## src/rtl/seg_scan_capture_pkg.sv

```systemverilog
// seg_scan_pkg: shared character codes, seven-segment patterns and FSM
// encoding for the seven-segment scan monitor. The code constants here are
// also the reference for the display-side character mapping.
package seg_scan_pkg;

  // character codes
  localparam logic [3:0] ONE      = 4'h0;
  localparam logic [3:0] LETTER_O = 4'h1;
  localparam logic [3:0] LETTER_P = 4'h2;
  localparam logic [3:0] LETTER_R = 4'h3;
  localparam logic [3:0] BLANK    = 4'hE;
  localparam logic [3:0] UNKNOWN  = 4'hF;

  // active-low segment patterns, bit6..bit0 = a..g
  localparam logic [6:0] PAT_ONE   = 7'b1001111;
  localparam logic [6:0] PAT_O     = 7'b1100010;
  localparam logic [6:0] PAT_P     = 7'b0011000;
  localparam logic [6:0] PAT_R     = 7'b1111010;
  localparam logic [6:0] PAT_BLANK = 7'b1111111;

  // capture FSM encoding
  localparam logic [1:0] IDLE   = 2'd0;
  localparam logic [1:0] SETTLE = 2'd1;
  localparam logic [1:0] HELD   = 2'd2;

  // one sampled anode/segment pair
  typedef struct packed {
    logic [3:0] an;
    logic [6:0] seg;
  } scan_pair_t;

endpackage

```

## src/rtl/seg_scan_capture_if.sv

```systemverilog
// seg_scan_capture_if: display scan lines in, decoded frame out.
//   an/seg        : active-low anode / segment lines (driven by master)
//   chars         : captured 4-character frame
//   frame_valid   : one-cycle strobe when chars updates
//   frame_unknown : frame held at least one UNKNOWN digit
//   overlap_err   : one-cycle pulse per overlapping-anode cycle
interface seg_scan_capture_if;
  logic [3:0]  an;
  logic [6:0]  seg;
  logic [15:0] chars;
  logic        frame_valid;
  logic        frame_unknown;
  logic        overlap_err;

  modport master (output an, seg, input chars, frame_valid, frame_unknown, overlap_err);
  modport slave  (input an, seg, output chars, frame_valid, frame_unknown, overlap_err);
endinterface

```

## src/rtl/seg_pattern_decode.sv

```systemverilog
// seg_pattern_decode: combinational seven-segment pattern -> character code.
//   seg  : active-low segment pattern (a..g on bit6..bit0)
//   code : character code, UNKNOWN for any unlisted pattern
module seg_pattern_decode
  import seg_scan_pkg::*;
(
  input  logic [6:0] seg,
  output logic [3:0] code
);

  always_comb begin
    code = UNKNOWN;
    case (seg)
      PAT_ONE:   code = ONE;
      PAT_O:     code = LETTER_O;
      PAT_P:     code = LETTER_P;
      PAT_R:     code = LETTER_R;
      PAT_BLANK: code = BLANK;
      default:   code = UNKNOWN;
    endcase
  end

endmodule

```

## src/rtl/seg_scan_capture.sv

```systemverilog
// seg_scan_capture: samples a multiplexed 4-digit seven-segment scan,
// decodes each settled digit and publishes complete 4-character frames.
//   clk     : rising-edge clock
//   reset_n : asynchronous active-low reset
//   bus     : slave side of seg_scan_capture_if (an/seg in, frame out)
module seg_scan_capture
  import seg_scan_pkg::*;
#(
  parameter int SETTLE_CYCLES = 4,
  parameter int SYNC_STAGES   = 2
)(
  input  logic                clk,
  input  logic                reset_n,
  seg_scan_capture_if.slave   bus
);

  localparam logic [7:0] SETTLE_MAX = 8'(SETTLE_CYCLES);

  // input synchronizer, idles at all-ones (nothing lit)
  scan_pair_t [SYNC_STAGES-1:0] sync_q;
  scan_pair_t                   pair_s, pair_p;

  always_ff @(posedge clk or negedge reset_n) begin
    if (!reset_n) begin
      sync_q <= '1;
      pair_p <= '1;
    end else begin
      sync_q[0] <= {bus.an, bus.seg};
      for (int i = 1; i < SYNC_STAGES; i++) sync_q[i] <= sync_q[i-1];
      pair_p <= pair_s;
    end
  end

  assign pair_s = sync_q[SYNC_STAGES-1];

  // anode classification
  logic       one_low, is_idle, is_ovl;
  logic [1:0] idx;

  always_comb begin
    one_low = 1'b0;
    idx     = 2'd0;
    case (pair_s.an)
      4'b1110: begin one_low = 1'b1; idx = 2'd0; end
      4'b1101: begin one_low = 1'b1; idx = 2'd1; end
      4'b1011: begin one_low = 1'b1; idx = 2'd2; end
      4'b0111: begin one_low = 1'b1; idx = 2'd3; end
      default: ;
    endcase
  end

  assign is_idle = (pair_s.an == 4'hF);
  assign is_ovl  = !one_low && !is_idle;

  logic [3:0] code;
  seg_pattern_decode u_dec (.seg(pair_s.seg), .code(code));

  // settle FSM; cnt counts consecutive cycles the current pair has been seen
  logic [1:0] state;
  logic [7:0] cnt;
  logic       changed, capture;

  assign changed = (pair_s != pair_p);
  assign capture = (state == SETTLE) && !changed && (cnt == SETTLE_MAX);

  always_ff @(posedge clk or negedge reset_n) begin
    if (!reset_n) begin
      state <= IDLE;
      cnt   <= 8'd0;
    end else begin
      case (state)
        IDLE: begin
          if (one_low) begin
            state <= SETTLE;
            cnt   <= 8'd1;
          end
        end
        SETTLE: begin
          if (changed) begin
            if (one_low) cnt <= 8'd1;
            else         state <= IDLE;
          end else if (cnt == SETTLE_MAX) begin
            state <= HELD;
          end else begin
            cnt <= cnt + 8'd1;
          end
        end
        HELD: begin
          // any change (new anode or new pattern on same anode) re-settles
          if (changed) begin
            if (one_low) begin
              state <= SETTLE;
              cnt   <= 8'd1;
            end else begin
              state <= IDLE;
            end
          end
        end
        default: state <= IDLE;
      endcase
    end
  end

  // per-digit capture and frame assembly
  logic [3:0]       hit, seen, unk, seen_nxt, unk_nxt;
  logic [3:0][3:0]  digit_q, dig_nxt;
  logic             frame_done;
  logic [15:0]      chars_q;
  logic             fv_q, funk_q, ovl_q;

  assign hit      = capture ? (4'b0001 << idx) : 4'b0000;
  assign seen_nxt = seen | hit;
  assign unk_nxt  = (unk & ~hit) | ((code == UNKNOWN) ? hit : 4'b0000);

  // dig_nxt folds the just-captured digit into the frame image
  always_comb begin
    for (int k = 0; k < 4; k++) dig_nxt[k] = hit[k] ? code : digit_q[k];
  end

  assign frame_done = capture && (seen_nxt == 4'hF);

  always_ff @(posedge clk or negedge reset_n) begin
    if (!reset_n) begin
      digit_q <= '0;
      seen    <= '0;
      unk     <= '0;
      chars_q <= '0;
      fv_q    <= 1'b0;
      funk_q  <= 1'b0;
      ovl_q   <= 1'b0;
    end else begin
      digit_q <= dig_nxt;
      fv_q    <= frame_done;
      ovl_q   <= is_ovl;
      if (frame_done) begin
        chars_q <= dig_nxt;
        funk_q  <= |unk_nxt;
        seen    <= '0;
        unk     <= '0;
      end else begin
        seen    <= seen_nxt;
        unk     <= unk_nxt;
      end
    end
  end

  assign bus.chars         = chars_q;
  assign bus.frame_valid   = fv_q;
  assign bus.frame_unknown = funk_q;
  assign bus.overlap_err   = ovl_q;

endmodule

```

## src/flat_wrapper.sv

```systemverilog
// flat-port wrapper written by rule: the top's interface ports become plain ports
module seg_scan_capture_flat import seg_scan_pkg::*;
#(
  parameter int SETTLE_CYCLES = 4,
  parameter int SYNC_STAGES   = 2
)
  (clk, reset_n, bus_an, bus_seg, bus_chars, bus_frame_valid, bus_frame_unknown, bus_overlap_err);
  seg_scan_capture_if bus_i ();
  input  logic clk;
  input  logic reset_n;
  input wire logic [$bits(bus_i.an)-1:0] bus_an;
  input wire logic [$bits(bus_i.seg)-1:0] bus_seg;
  output wire logic [$bits(bus_i.chars)-1:0] bus_chars;
  output wire logic [$bits(bus_i.frame_valid)-1:0] bus_frame_valid;
  output wire logic [$bits(bus_i.frame_unknown)-1:0] bus_frame_unknown;
  output wire logic [$bits(bus_i.overlap_err)-1:0] bus_overlap_err;
  assign bus_i.an = bus_an;
  assign bus_i.seg = bus_seg;
  assign bus_chars = bus_i.chars;
  assign bus_frame_valid = bus_i.frame_valid;
  assign bus_frame_unknown = bus_i.frame_unknown;
  assign bus_overlap_err = bus_i.overlap_err;
  seg_scan_capture #(.SETTLE_CYCLES(SETTLE_CYCLES), .SYNC_STAGES(SYNC_STAGES)) u_core (.clk(clk), .reset_n(reset_n), .bus(bus_i));
endmodule
```

## config.mk

```make
export PLATFORM = asap7
export DESIGN_NAME = seg_scan_capture_flat
export DESIGN_NICKNAME = d
export VERILOG_FILES = /design/src/rtl/seg_scan_capture_pkg.sv /design/src/rtl/seg_scan_capture_if.sv /design/src/rtl/seg_pattern_decode.sv /design/src/rtl/seg_scan_capture.sv /design/src/flat_wrapper.sv
export SDC_FILE = /design/constraint.sdc
export NUM_CORES = 1
export LEC_CHECK = 0
export CORE_AREA = 3 3 11.8 18.4
export CORNER = BC
export CTS_CLUSTER_SIZE = 14
export DETAILED_ROUTE_END_ITERATION = 10
export DIE_AREA = 0 0 14.8 21.4
export DONT_BUFFER_PORTS = 1
export SLEW_MARGIN = 20
export SYNTH_ARGS = -nofsm -noshare
export SYNTH_HDL_FRONTEND = slang
export SYNTH_SLANG_ARGS = --single-unit
export TNS_END_PERCENT = 20
```

## constraint.sdc

```tcl
# times in ps, capacitances in fF
create_clock -name clk -period 370 [get_ports clk]
set_input_delay 74 -clock clk [delete_from_list [all_inputs] [get_ports clk]]
set_output_delay 74 -clock clk [all_outputs]
set_load 1 [all_outputs]
```

# After elaboration in Yosys (flattened, before gate mapping)
# Index checks and enable logic that the tools add are counted.
totals:
  word_cells: 81
  out_inout_bits: 19
  ramBits: 0
  mem_count: 0
  latchBits: 0
  rom_bits: 0
  reg_bits: 86
op_classes:
  addsub: 1
  n_div: 0
  mul: 0
  muxes: 23
  reduce_logical: 13
  shift: 1
  eq_ne: 21
  magnitude_cmp: 0
  bitwise: 4
ops:
  columns: ["operator", "count"]
  rows:
  - ["$mux 4", 8]
  - ["$mux 8", 4]
  - ["$eq 7x7->1 const B", 4]
  - ["$eq 4x4->1 const B", 6]
  - ["$pmux 8 s3", 1]
  - ["$pmux 4 s5", 1]
  - ["$pmux 2 s3", 2]
  - ["$ne 11x11->1", 1]
  - ["$mux 2", 5]
  - ["$add 8x1->8 const B", 1]
  - ["$eq 8x3->1 const B", 1]
  - ["$or 4x4->4", 2]
  - ["$reduce_or 4->1", 2]
  - ["$eq 7x5->1 const B", 1]
  - ["$ne 3x2->1 const B", 2]
  - ["$and 4x4->4", 1]
  - ["$eq 4x3->1 const B", 1]
  - ["$logic_and 1x1->1", 4]
  - ["$ne 2x1->1 const B", 2]
  - ["$not 4->4", 1]
  - ["$reduce_and 4->1", 1]
  - ["$shl 1x2->4 const A", 1]
  - ["$logic_not 1->1", 3]
  - ["$ne 3x3->1 const B", 1]
  - ["other kinds (6)", 7]

# Depth between registers and ports, before layout
# Gate-level depths: netlist of run 1.
logic_depth:
  depth_word: 9
  depth_mapped: 11
  ltp_nobuf: 7

# Hierarchy
# From an unflattened synthesis of run 1, not the netlist that was laid out.
unflattened:
  cells_unflattened: 388
  area_unflattened_um2: 61.221
modules_own_cells:
  columns: ["mod", "cells_per_inst", "instances", "seq_area_each_um2", "area_each_um2"]
  rows:
  - ["seg_scan_capture", 368, 1, 32.601, 59.311]
  - ["seg_pattern_decode", 20, 1, 0.000, 1.910]

# Worst setup path before layout of run 1
# No wires, ideal clock.
synth_timing:
  path_kind: "reg2reg"
  from: "register u_core.sync_q, in the netlist u_core.pair_s[3]"
  to: "register u_core.chars_q[4], in the netlist u_core.bus.chars[4]"
  path_buffers: 2
  path_stages_with_launch: 10
  synth_period_minus_slack_ps: 275.8
  setup_slack_ps: 94.2
  arrival_time_ps: 261.2
  path_cell_list: "DFFASRHQNx1 -> XOR2x2 -> OR4x1 -> OR4x2 -> OR3x1 -> BUFx6f -> AO221x2 -> BUFx6f -> NAND2x1 -> OA21x2"
synth_via:
  elab_chain_len: 8
synth_rtl:
  columns: ["element", "line_no", "text"]
  rows:
  - ["start, declared", "seg_scan_capture.sv:20", "scan_pair_t [SYNC_STAGES-1:0] sync_q;"]
  - ["$ne 11x11->1", "seg_scan_capture.sv:63", "assign changed = (pair_s != pair_p);"]
  - ["$logic_not 1->1", "seg_scan_capture.sv:64", "assign capture = (state == SETTLE) && !changed && (cnt == SETTLE_MAX);"]
  - ["$logic_and 1x1->1 (2 in series)", "seg_scan_capture.sv:64", null]
  - ["$mux 4", "seg_scan_capture.sv:111", "assign hit = capture ? (4'b0001 << idx) : 4'b0000;"]
  - ["$or 4x4->4", "seg_scan_capture.sv:112", "assign seen_nxt = seen | hit;"]
  - ["$eq 4x4->1", "seg_scan_capture.sv:120", "assign frame_done = capture && (seen_nxt == 4'hF);"]
  - ["$logic_and 1x1->1", "seg_scan_capture.sv:120", null]
  - ["end signal, assigned", "seg_scan_capture.sv:136", "chars_q <= dig_nxt;"]
  - ["end, declared", "seg_scan_capture.sv:108", "logic [15:0] chars_q;"]
# Several ways; a longest one is shown, not always the timed one.
# A chain may end at the register's enable or synchronous reset.

# Worst setup path after layout of run 1
layout_timing:
  from: "register u_core.sync_q, in the netlist u_core.pair_s[4]"
  to: "register u_core.chars_q[2], in the netlist u_core.bus.chars[2]"
# The elaborated chain is that of the path after synthesis.

==> results.py, run 1 <==
metrics = {
    "critical_path": {
        "worst-path-stages": 7,
        "crit_chain": "XOR2x2 > OR4x1 > OR4x2 > OR3x1 > AOI221x1 > BUFx3 > AO21x2",
        "critical_path.max_stage_delay_ps": 62,
        "critPathTopFamily": "simple AND/OR/NAND/NOR gates",
        "cp_slowest_cell": "DFFASRHQNx1",
        "rr_worst_depth": 7,
        "reg2reg_to": "u_core.bus.chars[2]$_DFFE_PN0P_",
        "crit_type": "reg2reg",
        "critPathCaptureType": "flip-flop",
        "crit_path_end": "u_core.bus.chars[2]$_DFFE_PN0P_",
        "reg2reg_setup_slack_ps": 62,
        "crit_path_start": "u_core.pair_s[4]$_DFF_PN1_",
        "worst-path-buf-inv": 1,
        "cp_data_required_time_ps": 405,
        "worstPathArrival_ps": 343,
        "critPathMaxFanout": 27,
        "critPathLaunchType": "flip-flop",
        "reg2reg_from": "u_core.pair_s[4]$_DFF_PN1_",
    },
    "power_and_ir_drop": {
        "p_sw_uw": 148,
        "p_seq_frac": 0.472,
        "clock_power_share": 0.437,
        "comb_power_share": 0.091,
        "p_leak_nw": 28.4,
        "switching_share": 0.287,
        "internal-power_uw": 368,
        "p_per_area_nw_per_um2": 7860,
        "ir_drop_mv": 2.23,
    },
    "clock_network": {
        "htreeDepth": 3,
        "cts_tree": "built",
        "cts.sinks": 86,
        "ctsResizeCount": 0,
        "post_cts.repair.setup_buffers": 0,
        "root_buffer": "BUFx4",
        "cts.clk_slew.worst_paths_ps": 19,
        "cts_buffer_depth": 2,
        "hold_buffers": 0,
        "cts_buffers": 9,
        "clk_latency_ps": 48,
    },
    "logic_synthesis": {
        "yosys.area.top_type": "DFFASRHQNx1",
        "synth-main-ff-cell": "DFFASRHQNx1",
        "syn_avg_cell_area_sq_um": 0.164,
        "yosys.area_share.adder": 0.00224,
        "synthTopCellsByCount": "DFFASRHQNx1 (86), INVx1 (51), NOR2x1 (27)",
        "seq_area_frac_synth": 0.557,
        "synth-compound-area-share": 0.117,
        "synth_top_cell_area_share": 0.557,
        "yosysMostFrequentCell": "DFFASRHQNx1",
        "synth_area_leaders": "DFFASRHQNx1 (56%), NOR2x1 (4.0%), INVx1 (3.8%), XNOR2x2 (3.6%), NAND2x1 (3.1%)",
        "netlist_instances": 356,
        "synthXorXnorAreaFrac": 0.0633,
        "synthSimpleGateAreaFrac": 0.188,
        "yosysWarnings": 1,
        "ys_async_sr_fraction": 1.00,
        "synth-seq-cells": 86,
        "synth_comb_area_leader": "simple AND/OR/NAND/NOR gates",
        "syn-cell-area_sq_um": 58.5,
        "synth_cell_types": 37,
    },
    "die": {
        "die_width_microns": 14.8,
        "start_util": 0.442,
        "core_area_sq_um": 132,
        "io_pins": 32,
        "die_h_microns": 21.4,
        "die-area_sq_um": 317,
        "rows": 56,
    },
    "sta": {
        "whs_ps": 7.80,
        "period_minus_slack_ps": 308,
        "slew_headroom": 0.610,
        "setup_viol": 0,
        "timing.final.crit_share": 0.833,
        "max_freq_mhz": 3250,
        "rsz0062_at_grt": "no",
        "hold_viol": 0,
        "finalClockSkew_ps": 2.97,
        "tns_ps": 0,
        "tightest_slew_ps": 125,
        "fin_ws_ps": 61.9,
        "slew_viol_final": 0,
    },
    "route": {
        "wl_per_cell_microns": 1.73,
        "ant_nets": 0,
        "drtIter0Drc": 100,
        "vias_per_cell": 5.79,
        "vias": 3218,
        "drc_errors": 0,
        "dr.pass1.iters": 2,
        "totalWireLength_microns": 960,
    },
    "worst_hold_path": {
        "hold_path_class": "in2async",
    },
    "global_routing": {
        "grt_pass1_wl_mm": 1.55,
        "grt_pass1_vias": 3093,
        "grt_max_degree": 87,
        "grt.overflow.total": 0,
        "track_usage": 0.0380,
    },
    "placement": {
        "post-place-ws_ps": 67.3,
        "dp_hpwl_microns": 740,
        "port_buffers": 0,
        "place_congestion": 0.545,
    },
    "final_layout": {
        "area_growth_pct": 12.3,
        "final_util": 0.497,
        "drive_above_1_share": 0.200,
        "nets": 453,
        "antennaDiodeCount": 0,
        "fillers": 694,
    },
    "outcome": {
        "status": "completed",
    },
    "run": {
        "cap_violations": 0,
    },
}
==> state kept, by name, summed over array words and instances, names as in the netlist <==
signal,count
u_core.bus.chars,16
u_core.digit_q,16
u_core.pair_p,11
u_core.pair_s,11
u_core.sync_q,11
u_core.cnt,8
u_core.seen,4
u_core.unk,4
u_core.state,2
u_core.bus.frame_unknown,1
u_core.bus.frame_valid,1
u_core.bus.overlap_err,1
==> per-stage QoR <==
stage               std cells  cell area [sq um]  power [mW]
floorplan                 441               62.2       0.295
global placement          541               63.9       0.297
detailed placement        541               63.9       0.297
CTS                       556               65.7       0.521
global route              556               65.7       0.535
finish                    556               65.7       0.517
==> cell type report <==
type / instances / area, sq um / area share
clock inverter: 2 / 0.160 / 0.00244
multi-input combinational: 202 / 21.7 / 0.330
tap: 112 / 3.27 / 0.0497
timing repair buffer: 4 / 0.350 / 0.00533
sequential: 86 / 32.6 / 0.496
tie: 86 / 3.76 / 0.0573
clock buffer: 13 / 1.63 / 0.0249
inverter: 51 / 2.23 / 0.0340
==> worst register-to-register path: stages, from the launching register on <==
cell         delay [ps]
DFFASRHQNx1          62
XOR2x2               29
OR4x1                29
OR4x2                41
OR3x1                48
AOI221x1             19
BUFx3                37
AO21x2               32
==> routing by layer <==
layer / track usage / vias to the layer above / routed length [microns]
M1: - / 1240 / -
M2: 0.0696 / 1848 / 322
M3: 0.0845 / 110 / 540
M4: 0.0182 / 20 / 79
M5: 0.0112 / 0 / 17
M6: 0 / 0 / 0
M7: 0 / - / 0
==> how the worst min path moves through the flow <==
stage                                     start                               to  slack [ps]  cells after the start
finish                                  reset_n  u_core.bus.chars[2]$_DFFE_PN0P_           8                      0
global route                            reset_n  u_core.bus.chars[2]$_DFFE_PN0P_           4                      0
CTS                                     reset_n  u_core.bus.chars[2]$_DFFE_PN0P_           9                      0
detailed placement  u_core.sync_q[10]$_DFF_PN1_      u_core.pair_s[10]$_DFF_PN1_          31                      1
global placement     u_core.sync_q[9]$_DFF_PN1_       u_core.pair_s[9]$_DFF_PN1_          31                      1
floorplan            u_core.sync_q[0]$_DFF_PN1_       u_core.pair_s[0]$_DFF_PN1_          31                      1
==> cell families (layout without fill, tap and decap cells) <==
| group | after synthesis | after routing |
|---|---|---|
| simple gates | 114 | 114 |
| flops | 86 | 86 |
| buf+inv | 67 | 70 |
| compound gates | 64 | 64 |
| xor+xnor | 23 | 23 |
| fa+ha+maj | 1 | 1 |
| other cells | 1 | 86 |
==> power by group through the flow <==
stage	Clock [mW]	Combinational, mW	Sequential, mW
2_1_floorplan	0	0.0494	0.246
3_3_place_gp	0	0.0466	0.250
3_5_place_dp	0	0.0467	0.250
4_1_cts	0.230	0.0468	0.244
5_1_grt	0.241	0.0497	0.244
6_report	0.226	0.0470	0.244
==> cell usage in the layout (no fill, tap or decap), drive strengths merged <==
cell and instances:
AND2 10, AND3 7, AND4 11, AND5 6
AO21 24, AO22 2, AO221 2, AOI21 7
AOI211 1, AOI22 1, AOI221 1, BUF 17
DFFASRHQN 86, INV 53, MAJ 1, NAND2 21
NAND3 2, NOR2 27, NOR3 5, OA21 18
OA211 2, OAI21 6, OR2 6, OR3 12
OR4 6, OR5 1, TIEHI 86, XNOR2 13
XOR2 10
No activity file was read; power rests on OpenSTA's default activity.
==> run 2, diff against run 1 <==
--- a/config.mk
+++ b/config.mk
@@ -5,11 +5,12 @@
 export SDC_FILE = /design/constraint.sdc
 export NUM_CORES = 1
 export LEC_CHECK = 0
-export CORE_AREA = 3 3 11.8 18.4
+export ABC_AREA = 1
+export CORE_AREA = 3 3 11.9 18.7
 export CORNER = BC
 export CTS_CLUSTER_SIZE = 14
 export DETAILED_ROUTE_END_ITERATION = 10
-export DIE_AREA = 0 0 14.8 21.4
+export DIE_AREA = 0 0 14.9 21.7
 export DONT_BUFFER_PORTS = 1
 export SLEW_MARGIN = 20
 export SYNTH_ARGS = -nofsm -noshare
==> constraint.sdc (replaced) <==
# times in ps, capacitances in fF
create_clock -name clk -period 290 [get_ports clk]
set_input_delay 58 -clock clk [delete_from_list [all_inputs] [get_ports clk]]
set_output_delay 58 -clock clk [all_outputs]
set_load 1 [all_outputs]
==> results.py, run 2 <==
metrics = {
    "placement": {
        "dpl_cell_area_sq_um": 67.8,
        "post-place-ws_ps": 21.6,
        "place_congestion": 0.562,
        "placedCellCount": 595,
        "port_buffers": 0,
        "dp_hpwl_microns": 789,
    },
    "final_layout": {
        "fin_area_sq_um": 71.2,
        "drive_above_1_share": 0.190,
        "fillers": 737,
        "nets": 519,
        "antennaDiodeCount": 0,
        "instances_no_fill": 625,
        "area_growth_pct": 18.2,
        "final_util": 0.522,
        "final_cell_mix": "DFFASRHQNx1 (86), TIEHIx1 (86), INVx1 (78)",
    },
    "critical_path": {
        "rr_worst_depth": 10,
        "reg2reg_setup_slack_ps": 17,
        "cp_data_required_time_ps": 326,
        "crit_type": "reg2reg",
        "worstPathArrival_ps": 308,
        "critPathCaptureType": "flip-flop",
        "critPathMaxFanout": 8,
        "reg2reg_from": "u_core.pair_s[10]$_DFF_PN1_",
        "critPathLaunchType": "flip-flop",
        "reg2reg_to": "u_core.bus.chars[3]$_DFFE_PN0P_",
    },
    "logic_synthesis": {
        "synth-main-ff-cell": "DFFASRHQNx1",
        "yosysWarnings": 1,
        "synth_top_cell_area_share": 0.541,
        "syn-cell-area_sq_um": 60.2,
        "ys_async_sr_fraction": 1.00,
        "synth_area_leaders": "DFFASRHQNx1 (54%), OAI21x1 (9.1%), INVx1 (5.7%), NAND2x1 (4.9%), NOR2x1 (4.1%)",
        "synthTopCellsByCount": "DFFASRHQNx1 (86), INVx1 (78), OAI21x1 (47)",
        "synth-seq-cells": 86,
        "syn_avg_cell_area_sq_um": 0.155,
        "synth_cell_types": 32,
        "yosys.area.top_type": "DFFASRHQNx1",
        "netlist_instances": 389,
        "yosysMostFrequentCell": "DFFASRHQNx1",
        "seq_area_frac_synth": 0.541,
    },
    "route": {
        "drc_errors": 0,
        "vias_per_cell": 5.56,
        "dr.pass1.iters": 4,
        "vias": 3473,
        "wl_per_cell_microns": 1.67,
        "totalWireLength_mm": 1.04,
        "ant_nets": 0,
        "drtIter0Drc": 128,
    },
    "worst_hold_path": {
        "min_to": "u_core.sync_q[6]$_DFF_PN1_",
        "hold_path_class": "in2reg",
        "min-delay-start": "bus_seg[6]",
        "hold-path-cell-count": 1,
    },
    "die": {
        "die_width_microns": 14.9,
        "start_util": 0.442,
        "rows": 57,
        "core_area_sq_um": 136,
        "io_pins": 32,
        "die_h_microns": 21.7,
        "die-area_sq_um": 323,
    },
    "sta": {
        "slew_headroom": 0.408,
        "hold_viol": 0,
        "setup_viol": 0,
        "rsz0062_at_grt": "no",
        "tns_ps": 0,
        "period_minus_slack_ps": 273,
        "slew_viol_final": 0,
        "max_freq_mhz": 3670,
        "timing.final.crit_share": 0.940,
        "tightest_slew_ps": 189,
        "fin_ws_ps": 17.3,
        "finalClockSkew_ps": 3.73,
    },
    "power_and_ir_drop": {
        "ir_drop_mv": 2.81,
        "p_leak_nw": 31.8,
        "p_seq_frac": 0.465,
        "comb_power_share": 0.114,
        "switching_share": 0.360,
        "p_per_area_nw_per_um2": 9330,
        "clock_power_share": 0.421,
        "internal-power_uw": 425,
        "p_sw_uw": 239,
    },
    "global_routing": {
        "grt.overflow.total": 0,
        "grt_pass1_wl_mm": 1.71,
        "grt_max_degree": 54,
        "grt_pass1_vias": 3450,
        "track_usage": 0.0405,
    },
    "outcome": {
        "status": "completed",
    },
    "clock_network": {
        "cts.clk_slew.worst_paths_ps": 24,
        "cts_buffer_depth": 2,
        "cts_tree": "built",
        "htreeDepth": 3,
        "ctsResizeCount": 0,
        "cts.sinks": 86,
        "root_buffer": "BUFx4",
        "clk_latency_ps": 50,
        "cts_buffers": 9,
        "post_cts.repair.setup_buffers": 0,
    },
    "run": {
        "cap_violations": 0,
    },
}
[run 2: logic make-up after synthesis]
family	count (synthesis)	synth area share
other cells	1	0.000726
buf+inv	90	0.0728
compound gates	91	0.164
flops	86	0.541
simple gates	102	0.171
xor+xnor	19	0.0508
[run 2: through the flow]
stage	hold WS (ps)	power [mW]
floorplan	30.8	0.374
global placement	30.9	0.380
detailed placement	31.1	0.380
CTS	3.20	0.671
global route	0.782	0.689
finish	4.55	0.664
[run 2: critical path, stage by stage, from the launching register on]
cell and delay, ps:
DFFASRHQNx1 60, XOR2x2 26, NOR2x1 9, NAND2x1 12
NOR3x2 15, NAND3x2 17, AOI21x1 28, AND3x2 33
NAND2x2 18, BUFx3 25, OAI21x1 11
[run 2: how the worst max path moves through the flow]
stage / start / endpoint / slack [ps]
6_report: u_core.pair_s[10]$_DFF_PN1_ / u_core.bus.chars[3]$_DFFE_PN0P_ / 17
2_1_floorplan: u_core.pair_s[7]$_DFF_PN1_ / u_core.bus.chars[15]$_DFFE_PN0P_ / 27
3_5_place_dp: u_core.pair_s[0]$_DFF_PN1_ / u_core.bus.chars[3]$_DFFE_PN0P_ / 22
3_3_place_gp: u_core.pair_s[0]$_DFF_PN1_ / u_core.bus.chars[15]$_DFFE_PN0P_ / 26
5_1_grt: u_core.pair_s[0]$_DFF_PN1_ / u_core.bus.chars[3]$_DFFE_PN0P_ / 5
4_1_cts: u_core.pair_s[0]$_DFF_PN1_ / u_core.bus.chars[3]$_DFFE_PN0P_ / 16
[run 2: area by class of cell]
| class | count | area [sq um] | share of cell area |
|---|---|---|---|
| sequential | 86 | 32.6 | 0.458 |
| timing repair buffer | 27 | 2.16 | 0.0303 |
| tap | 114 | 3.32 | 0.0467 |
| clock buffer | 9 | 0.919 | 0.0129 |
| tie | 86 | 3.76 | 0.0528 |
| clock inverter | 7 | 1.43 | 0.0201 |
| multi-input combinational | 212 | 23.2 | 0.326 |
| inverter | 84 | 3.78 | 0.0531 |
[run 2: routing by layer]
metal | vias up | wire (microns) | track usage
M1 | 1351 | - | -
M2 | 1931 | 312 | 0.0697
M3 | 155 | 591 | 0.0910
M4 | 36 | 105 | 0.0195
M5 | 0 | 33 | 0.0153
M6 | 0 | 0 | 0
M7 | - | 0 | 0
[run 2: what timing repair did]
action | 4_1_cts | 5_1_grt
hold endpoints to repair | 64 | 0
hold buffers | 14 | 0
endpoints found under the setup margin | 0 | 0
[run 2: power groups by stage]
stage / sequential [mW] / combinational (mW) / clock, mW
after global placement: 0.318 / 0.0615 / 0
after floorplan: 0.317 / 0.0570 / 0
final: 0.309 / 0.0759 / 0.280
after CTS: 0.309 / 0.0762 / 0.286
after global routing: 0.310 / 0.0809 / 0.299
after detailed placement: 0.318 / 0.0617 / 0
